--- src/rtl/ltp_pkg.sv ---
// ltp_pkg: shared encodings and edge-qualify helper for level_to_pulse_array
package ltp_pkg;

   typedef enum logic [1:0] {
      MODE_OFF  = 2'b00,
      MODE_RISE = 2'b01,
      MODE_FALL = 2'b10,
      MODE_BOTH = 2'b11
   } mode_t;

   typedef enum logic {
      IDLE   = 1'b0,
      ACTIVE = 1'b1
   } state_t;

   function automatic logic qualify(input logic [1:0] m, input logic rise, input logic fall);
      return (rise & m[0]) | (fall & m[1]);
   endfunction

endpackage

--- src/rtl/ltp_channel.sv ---
// ltp_channel: one edge-to-pulse channel; LTP_SYNC_EN adds a two-flop input synchroniser
module ltp_channel
   import ltp_pkg::*;
#(
   parameter int PULSE_LEN = 1
) (
   input  logic       clk,
   input  logic       reset,
   input  logic       level,
   input  logic [1:0] mode,
   output logic       pulse
);

   localparam logic [7:0] RELOAD = 8'(PULSE_LEN - 1);

   logic       lvl;
   logic       level_q;
   logic       trig;
   logic [7:0] cnt;
   state_t     state;

`ifdef LTP_SYNC_EN
   logic [1:0] sync;

   // two-flop synchroniser for an asynchronous level
   always_ff @(posedge clk or negedge reset)
      if (!reset) sync <= 2'b00;
      else        sync <= {sync[0], level};

   assign lvl = sync[1];
`else
   assign lvl = level;
`endif

   assign trig = qualify(mode, lvl & ~level_q, ~lvl & level_q);

   // edge history plus IDLE/ACTIVE pulse timer; pulse is a flop tracking ACTIVE
   always_ff @(posedge clk or negedge reset)
      if (!reset) begin
         level_q <= 1'b0;
         state   <= IDLE;
         cnt     <= 8'd0;
         pulse   <= 1'b0;
      end else begin
         level_q <= lvl;
         case (state)
            IDLE:
               if (trig) begin
                  state <= ACTIVE;
                  cnt   <= RELOAD;
                  pulse <= 1'b1;
               end
            ACTIVE:
               if (trig) cnt <= RELOAD;
               else if (cnt == 8'd0) begin
                  state <= IDLE;
                  pulse <= 1'b0;
               end else cnt <= cnt - 8'd1;
            default: begin
               state <= IDLE;
               pulse <= 1'b0;
            end
         endcase
      end

endmodule

--- src/rtl/level_to_pulse_array.sv ---
// level_to_pulse_array: N independent level-edge to fixed-width pulse channels (option LTP_SYNC_EN)
module level_to_pulse_array
   import ltp_pkg::*;
#(
   parameter int N         = 4,
   parameter int PULSE_LEN = 1
) (
   input  logic           clk,
   input  logic           reset,
   input  logic [N-1:0]   level,
   input  logic [2*N-1:0] mode,
   output logic [N-1:0]   pulse,
   output logic           any_pulse
);

   for (genvar i = 0; i < N; i++) begin : g_ch
      ltp_channel #(.PULSE_LEN(PULSE_LEN)) u_ch (
         .clk   (clk),
         .reset (reset),
         .level (level[i]),
         .mode  (mode[2*i +: 2]),
         .pulse (pulse[i])
      );
   end

   assign any_pulse = |pulse;

endmodule

--- config.mk ---
export PLATFORM = ihp-sg13g2
export DESIGN_NAME = level_to_pulse_array
export DESIGN_NICKNAME = d
export VERILOG_FILES = /design/src/rtl/ltp_pkg.sv /design/src/rtl/ltp_channel.sv /design/src/rtl/level_to_pulse_array.sv
export SDC_FILE = /design/constraint.sdc
export NUM_CORES = 1
export LEC_CHECK = 0
export ABC_AREA = 1
export BUFFER_PORTS_ARGS = -buffer_cell sg13g2_buf_1
export CAP_MARGIN = 10
export CORE_MARGIN = 30
export CORE_UTILIZATION = 43
export CTS_CLUSTER_SIZE = 4
export DETAILED_ROUTE_END_ITERATION = 10
export SLEW_MARGIN = 30
export SYNTH_ARGS = -nofsm -noshare
export SYNTH_HDL_FRONTEND = slang
export SYNTH_SLANG_ARGS = --single-unit
--- constraint.sdc ---
create_clock -name clk -period 2.4 [get_ports clk]
set_clock_uncertainty 0.2 [all_clocks]
set_input_delay 0.36 -clock clk [delete_from_list [all_inputs] [get_ports clk]]
set_output_delay 0.36 -clock clk [all_outputs]
set_load 0.005 [all_outputs]
==> impl_metrics.json, run 1 <==
{
  "synthToLayoutAreaGrowth_pct": 7.28,
  "routedWlPerCell_um": 20.1,
  "holdCritStartpoint": "level[3]",
  "hold_class": "in -> reg",
  "yosysSeqAreaShare": 0.518,
  "post-route-min-period_ns": 1.53,
  "rsz0062_at_grt": "false",
  "grt_first_pass_wirelength_um": 10200,
  "synth.net_count": 288,
  "dp_hpwl_um": 4800,
  "ys_seq_elements": 44,
  "cts_resized": 0,
  "startpoint": "g_ch[2].u_ch.cnt[1]$_DFFE_PN0P_",
  "synth_cells": 274,
  "clkTransAtPathRegs_ns": 0.05,
  "grt_overflow": 0,
  "worst_slew_pin_slew_ns": 0.259,
  "post-route-period-util": 0.637,
  "setup-tns-final_ns": 0,
  "start_util": 0.450,
  "postCtsSetupRepairBufs": 0,
  "synth_cell_types": 18,
  "status": "finished clean",
  "yosysMostFrequentCell": "nand2_1",
  "diodes": 0,
  "multiInputGateArea_um2": 1720,
  "num_vias": 1768,
  "p_int_mw": 1.82,
  "start_kind": "register",
  "gp_congestion": 0.489,
  "synth_top_area_cell": "dfrbpq_1",
  "vdd_drop_max_mv": 6.66,
  "die_h_um": 158,
  "routed_via_density": 5.74,
  "hold_buffers": 0,
  "core-area_um2": 9250,
  "drive_gt1_frac": 0.0714,
  "finalSetupViolCount": 0,
  "insertion_delay_ns": 0.22,
  "cts_tree": "done",
  "die-area_um2": 25100,
  "io_pins": 19,
  "clockBufferDepth": 2,
  "sequentialPowerShare": 0.570,
  "io_buffers": 18,
  "dr.pass1.iters": 4,
  "syn_area_per_cell_um2": 15.2,
  "netlist_top_cells_count": "nand2_1 (50), dfrbpq_1 (44), inv_1 (38)",
  "crit_fanout": 8,
  "relSlewSlack": 0.897,
  "cts_max_level": 3,
  "num_rows": 25,
  "grt_usage": 0.0342,
  "cts.sinks": 44,
  "pwr-share-clk": 0.119,
  "yosysTopAreaCellShare": 0.518,
  "syn_area_um2": 4160,
  "leakage_nw": 314,
  "die_w_um": 158,
  "hold_violations": 0,
  "drc": 0,
  "grt_max_degree": 9,
  "cts_root_buffer": "buf_4",
  "end_kind": "register",
  "post-place-ws_ns": 0.874,
  "drv_fanout": 0,
  "synthFlopType": "dfrbpq_1",
  "slew_viol_final": 0,
  "layout_setup_ws_ns": 0.871,
  "drt_iter0_drc": 66,
  "fillers": 560,
  "drv_cap": 0,
  "grt_pass1_vias": 1819,
  "share_comb_of_total_power": 0.311,
  "ys_top_cells_by_area": "dfrbpq_1 (52%), nand2_1 (8.7%), nand3_1 (8.1%)",
  "nets": 320,
  "arrival_ns": 1.44,
  "power.switching_mw": 0.777,
  "numCtsBuffers": 9,
  "yosysWarnings": 1,
  "r2r_start": "g_ch[2].u_ch.cnt[1]$_DFFE_PN0P_",
  "powerDensity_nw_per_um2": 580,
  "antenna_found_initial": 0,
  "seqCellArea_um2": 2160,
  "p_sw_frac": 0.300,
  "critPathKind": "reg -> reg",
  "taps": 0,
  "max_freq_mhz": 654,
  "required_ns": 2.31,
  "antenna_left": 0,
  "drt_wl_total_um": 6200
}
-- layout make-up --
class                      instances  area share
sequential                        44       0.483
multi-input combinational        181       0.385
inverter                          38      0.0463
timing repair buffer              32      0.0520
clock buffer                       9      0.0292
clock inverter                     4     0.00487
-- layout by cell type, fill, tap and decap left out, drive strengths merged --
cell type	instances
nand4	17
a21oi	9
inv	42
nor2	11
nor3	15
nand3	37
dfrbpq	44
a22oi	4
xnor2	18
buf	41
nand2	57
o21ai	5
nand2b	7
nand3b	1
-- state kept, by name, indices dropped and copies added, names as in the netlist --
| register | cells |
|---|---|
| g_ch.u_ch.state | 4 |
| g_ch.u_ch.pulse | 4 |
| g_ch.u_ch.level_q | 4 |
| g_ch.u_ch.cnt | 32 |
-- metrics by stage --
stage | power, mW | util | area [µm²] | hold WS, ns | instances
CTS | 2.61 | 0.483 | 4470 | 0.0230 | 308
floorplan | 2.12 | - | 4160 | 0.0582 | 274
detailed placement | 2.31 | 0.466 | 4310 | 0.0777 | 295
global route | 2.76 | 0.483 | 4470 | 0.0106 | 308
global placement | 2.29 | 0.466 | 4310 | 0.0715 | 295
finish | 2.59 | 0.483 | 4470 | 0.0349 | 308
-- worst max-delay path, cell delays in order (launching register included) --
cell and delay [ns]:
dfrbpq_1 0.21, nor2_1 0.11, nand3_1 0.17, nor3_2 0.14, nand3_1 0.17, buf_1 0.17, nand2_2 0.10, nand3_1 0.09
nand2_1 0.05
-- power groups by stage --
stage / registers (mW) / clock network (mW) / logic (mW)
6_report: 1.48 / 0.307 / 0.807
2_1_floorplan: 1.44 / 0 / 0.679
4_1_cts: 1.48 / 0.315 / 0.816
3_3_place_gp: 1.49 / 0 / 0.797
3_5_place_dp: 1.49 / 0 / 0.822
5_1_grt: 1.50 / 0.343 / 0.921
-- cells by family (layout without fill, tap and decap cells) --
logic type / after synthesis / count (layout) / synth area share
AOI/OAI and AO/OA: 18 / 18 / 0.0409
xor gates and xnor gates: 18 / 18 / 0.0627
buffers and inverters: 49 / 83 / 0.0693
DFF: 44 / 44 / 0.518
and+or+nand+nor: 145 / 145 / 0.309
-- routing by layer --
layer	track usage	wire, µm
Metal5	0	0
Metal3	0.0568	2700
Metal4	0.000175	58
Metal2	0.0825	3450
-- path summary, 6_finish.rpt --
| kind | slack (ns) | endpoint | cells after the start |
|---|---|---|---|
| min reg2reg | 0.08 | g_ch[3].u_ch.cnt[7]$_DFFE_PN0P_ | 2 |
| min | 0.03 | g_ch[3].u_ch.level_q$_DFF_PN0_ | 1 |
| max | 0.87 | g_ch[2].u_ch.cnt[0]$_DFFE_PN0P_ | 8 |
| max reg2reg | 0.87 | g_ch[2].u_ch.cnt[0]$_DFFE_PN0P_ | 8 |
| max in group asynchronous | 1.35 | g_ch[2].u_ch.cnt[5]$_DFFE_PN0P_ | 3 |
| min in group asynchronous | 0.36 | g_ch[1].u_ch.cnt[0]$_DFFE_PN0P_ | 2 |
Power figures use the tool's default switching activity.
==> inputs of run 2 (changes only) <==
==> constraint.sdc (replaced) <==
create_clock -name clk -period 1.2 [get_ports clk]
set_clock_uncertainty 0.2 [all_clocks]
set_input_delay 0.18 -clock clk [delete_from_list [all_inputs] [get_ports clk]]
set_output_delay 0.18 -clock clk [all_outputs]
set_load 0.005 [all_outputs]
==> impl_metrics.json, run 2 (synthesized netlist as in run 1, its figures left out) <==
{
  "clockBufferDepth": 2,
  "die_w_um": 158,
  "leakage_nw": 292,
  "cts_root_buffer": "buf_4",
  "grt_usage": 0.0390,
  "pwr-share-clk": 0.118,
  "sequentialPowerShare": 0.519,
  "fillers": 528,
  "grt_max_degree": 9,
  "layout_setup_ws_ns": -0.0447,
  "numCtsBuffers": 9,
  "antenna_left": 0,
  "start_util": 0.450,
  "antenna_found_initial": 0,
  "power.switching_mw": 1.73,
  "drt_iter0_drc": 137,
  "startpoint": "g_ch[3].u_ch.cnt[0]$_DFFE_PN0P_",
  "hold_class": "in -> async",
  "r2r_setup_slack_ns": -0.04,
  "taps": 0,
  "end_kind": "register",
  "required_ns": 1.11,
  "insertion_delay_ns": 0.23,
  "largest_register_ffs": 32,
  "diodes": 0,
  "drc": 0,
  "cp_common_cell": "nand3_1",
  "status": "finished, violations left",
  "slowest_stage": "dfrbpq_2",
  "vdd_drop_max_mv": 8.53,
  "seqCellArea_um2": 2170,
  "share_comb_of_total_power": 0.363,
  "hold_violations": 0,
  "grt_pass1_vias": 2063,
  "drive_gt1_frac": 0.126,
  "powerDensity_nw_per_um2": 1140,
  "drv_cap": 0,
  "cts_tree": "done",
  "io_pins": 19,
  "gp_congestion": 0.481,
  "routedWlPerCell_um": 19.5,
  "drt_wl_total_um": 6940,
  "max_freq_mhz": 803,
  "core-area_um2": 9250,
  "grt_first_pass_wirelength_um": 11800,
  "routed_via_density": 5.55,
  "violations": "negative setup slack",
  "drv_fanout": 0,
  "cts.sinks": 44,
  "arrival_ns": 1.15,
  "cpPeakStageDelay_ns": 0.19,
  "layout_commonest_cell": "buf_1",
  "worst_slew_pin_slew_ns": 0.219,
  "relSlewSlack": 0.912,
  "num_rows": 25,
  "grt_overflow": 0,
  "synthToLayoutAreaGrowth_pct": 18.9,
  "holdWs_ns": 0.0148,
  "io_buffers": 18,
  "post-route-min-period_ns": 1.24,
  "setup-tns-final_ns": -0.377,
  "crit_family": "simple AND/OR/NAND/NOR gates",
  "start_kind": "register",
  "crit_fanout": 8,
  "post-route-period-util": 1.04,
  "crit_chain": "nor2_2, nand3_1, nor3_2, nand3_1, nand2_2, nand3_1, nand2_1",
  "p_sw_frac": 0.307,
  "utilization": 0.535,
  "multiInputGateArea_um2": 1730,
  "clkTransAtPathRegs_ns": 0.05,
  "die-area_um2": 25100,
  "critPathKind": "reg -> reg",
  "mostFrequentLayoutCells": "buf_1 (67), nand2_1 (50), inv_1 (39)",
  "dr.pass1.iters": 5,
  "die_h_um": 158,
  "finalSetupViolCount": 23,
  "num_vias": 1975,
  "nets": 365,
  "r2r_start": "g_ch[3].u_ch.cnt[0]$_DFFE_PN0P_",
  "cts_max_level": 3,
  "dp_hpwl_um": 5120,
  "rsz0062_at_grt": "true",
  "slew_viol_final": 0,
  "p_int_mw": 3.91,
  "critical_path_buf_inv_count": 0,
  "largest_register": "g_ch.u_ch.cnt"
}
-- run 2: cell type report --
| cell class | count | area share |
|---|---|---|
| flip-flops and latches | 44 | 0.438 |
| repair buffers | 77 | 0.134 |
| clock inverters | 4 | 0.00440 |
| clock buffers | 12 | 0.0308 |
| inverters | 38 | 0.0429 |
| multi-input cells | 181 | 0.350 |
-- run 2: worst paths after layout --
check | endpoint | depth (start not counted)
worst min register to register | g_ch[3].u_ch.cnt[7]$_DFFE_PN0P_ | 2
worst max register to register | g_ch[3].u_ch.cnt[1]$_DFFE_PN0P_ | 7
worst min-delay path | g_ch[1].u_ch.cnt[6]$_DFFE_PN0P_ | 1
worst max-delay path | g_ch[3].u_ch.cnt[1]$_DFFE_PN0P_ | 7
min in group clk | g_ch[1].u_ch.cnt[7]$_DFFE_PN0P_ | 4
max in group asynchronous | g_ch[3].u_ch.cnt[0]$_DFFE_PN0P_ | 2
-- run 2: power by group through the flow --
stage	clock (mW)	sequential (mW)	combinational [mW]
2_1_floorplan	0	2.91	1.37
3_3_place_gp	0	2.94	1.87
3_5_place_dp	0	2.95	1.91
4_1_cts	0.687	2.93	2.00
5_1_grt	0.743	2.97	2.31
6_report	0.666	2.93	2.04
-- run 2: layer usage --
metal	track usage	routed length, µm
Metal5	0	0
Metal4	0	87
Metal3	0.0592	2930
Metal2	0.101	3930
-- run 2: per-stage QoR --
step	power [mW]	worst slack (ns)	instances	area, µm²
2_1_floorplan	4.28	-0.0625	274	4190
3_3_place_gp	4.81	-0.0128	325	4620
3_5_place_dp	4.86	-0.0191	325	4620
4_1_cts	5.61	-0.0255	352	4920
5_1_grt	6.02	-0.160	356	4950
6_report	5.64	-0.0447	356	4950
-- run 2: what timing repair did --
item                                   in CTS  in global routing
endpoints found under the hold margin       4                  0
pin swaps                                   9                  7
setup endpoints to repair                  27                 34
hold buffers                                4                  0
gates resized for setup                     4                  2
setup buffers                               7                  6
==> inputs of run 3 (changes only) <==
--- a/config.mk
+++ b/config.mk
@@ -12,6 +12,8 @@
 export CORE_UTILIZATION = 43
 export CTS_CLUSTER_SIZE = 4
 export DETAILED_ROUTE_END_ITERATION = 10
+export PLACE_DENSITY_LB_ADDON = 0.3
+export SKIP_CTS_REPAIR_TIMING = 1
 export SLEW_MARGIN = 30
 export SYNTH_ARGS = -nofsm -noshare
 export SYNTH_HDL_FRONTEND = slang
==> impl_metrics.json, run 3 (synthesized netlist as in run 1, its figures left out) <==
{
  "status": "finished, violations left",
  "violations": "negative setup slack",
  "dp.cells": 328,
  "rsz0062_at_grt": "true",
  "stdcell_count": 358,
  "utilization": 0.535,
  "layout_commonest_cell": "buf_1",
  "die_w_um": 158,
  "arrival_ns": 1.13,
  "slew_viol_final": 0,
  "largest_register": "g_ch.u_ch.cnt",
  "post-route-period-util": 1.02,
  "max_freq_mhz": 820,
  "grt_first_pass_wirelength_um": 11000,
  "drt_wl_total_um": 6790,
  "required_ns": 1.11,
  "grt_usage": 0.0366,
  "setup-tns-final_ns": -0.0425,
  "multiInputGateArea_um2": 1750,
  "io_buffers": 18,
  "grt_pass1_vias": 1938,
  "cts_tree": "done",
  "hold_violations": 0,
  "drc": 0,
  "post-place-ws_ns": -0.0412,
  "diodes": 0,
  "worst_slew_pin_slew_ns": 0.178,
  "grt_overflow": 0,
  "drive_gt1_frac": 0.137,
  "leakage_nw": 290,
  "antenna_left": 0,
  "placed_area_um2": 4610,
  "post-route-min-period_ns": 1.22,
  "taps": 0,
  "finish.instance_area_um2": 4950,
  "layout_setup_ws_ns": -0.0196,
  "antenna_found_initial": 0,
  "crit_fanout": 8,
  "hold_class": "in -> reg",
  "drv_fanout": 0,
  "critPathKind": "reg -> reg",
  "relSlewSlack": 0.929,
  "routed_via_density": 5.46,
  "num_vias": 1953,
  "core-area_um2": 9250,
  "io_pins": 19,
  "start_util": 0.450,
  "cts_root_buffer": "buf_4",
  "num_rows": 25,
  "mostFrequentLayoutCells": "buf_1 (69), nand2_1 (48), inv_1 (40)",
  "dr.pass1.iters": 4,
  "largest_register_ffs": 32,
  "fillers": 536,
  "start_kind": "register",
  "powerDensity_nw_per_um2": 1130,
  "synthToLayoutAreaGrowth_pct": 18.9,
  "clkTransAtPathRegs_ns": 0.05,
  "drv_cap": 0,
  "die_h_um": 158,
  "die-area_um2": 25100,
  "cts_max_level": 3,
  "routedWlPerCell_um": 19.0,
  "dp_hpwl_um": 5040,
  "nets": 367,
  "gp_congestion": 0.485,
  "seqCellArea_um2": 2170,
  "total_power_mw": 5.59,
  "clockBufferDepth": 2,
  "finalSetupViolCount": 4,
  "cts.sinks": 44,
  "end_kind": "register",
  "grt_max_degree": 9,
  "drt_iter0_drc": 113,
  "vdd_drop_max_mv": 14.8,
  "insertion_delay_ns": 0.23,
  "holdWs_ns": 0.0228,
  "numCtsBuffers": 9
}
run 3: area by class of cell:
class / instances / share of cell area
flip-flops and latches: 44 / 0.439
multi-input cells: 181 / 0.353
repair buffers: 79 / 0.130
inverters: 38 / 0.0425
clock buffers: 12 / 0.0308
clock inverters: 4 / 0.00440
run 3: power breakdown:
group / internal (mW) / switching (mW)
registers: 2.69 / 0.231
clock network: 0.314 / 0.346
logic: 0.886 / 1.11
total: 3.89 / 1.69
run 3: worst max-delay path, cell delays in order, from the launching register on:
cell      delay, ns
dfrbpq_2       0.19
nor2_2         0.06
nand3_1        0.12
nor3_2         0.12
nand3_1        0.13
nand2_2        0.12
nand3_1        0.10
nand2_1        0.05
run 3: final timing paths:
path / from / end / slack [ns] / cells after the start
worst min register to register: g_ch[3].u_ch.cnt[6]$_DFFE_PN0P_ / g_ch[3].u_ch.cnt[6]$_DFFE_PN0P_ / 0.09 / 2
worst max register to register: g_ch[1].u_ch.cnt[0]$_DFFE_PN0P_ / g_ch[1].u_ch.cnt[4]$_DFFE_PN0P_ / -0.02 / 7
worst max-delay path: g_ch[1].u_ch.cnt[0]$_DFFE_PN0P_ / g_ch[1].u_ch.cnt[4]$_DFFE_PN0P_ / -0.02 / 7
min in group asynchronous: reset / g_ch[1].u_ch.cnt[6]$_DFFE_PN0P_ / 0.03 / 2
max in group asynchronous: reset / g_ch[2].u_ch.cnt[2]$_DFFE_PN0P_ / 0.54 / 3
worst min-delay path: mode[4] / g_ch[2].u_ch.cnt[7]$_DFFE_PN0P_ / 0.02 / 4
run 3: routing by layer:
metal	GRT usage	routed length, µm	vias to the layer above
Metal1	-	-	1097
Metal2	0.0924	3780	834
Metal3	0.0580	2880	22
Metal4	0	126	0
Metal5	0	0	-
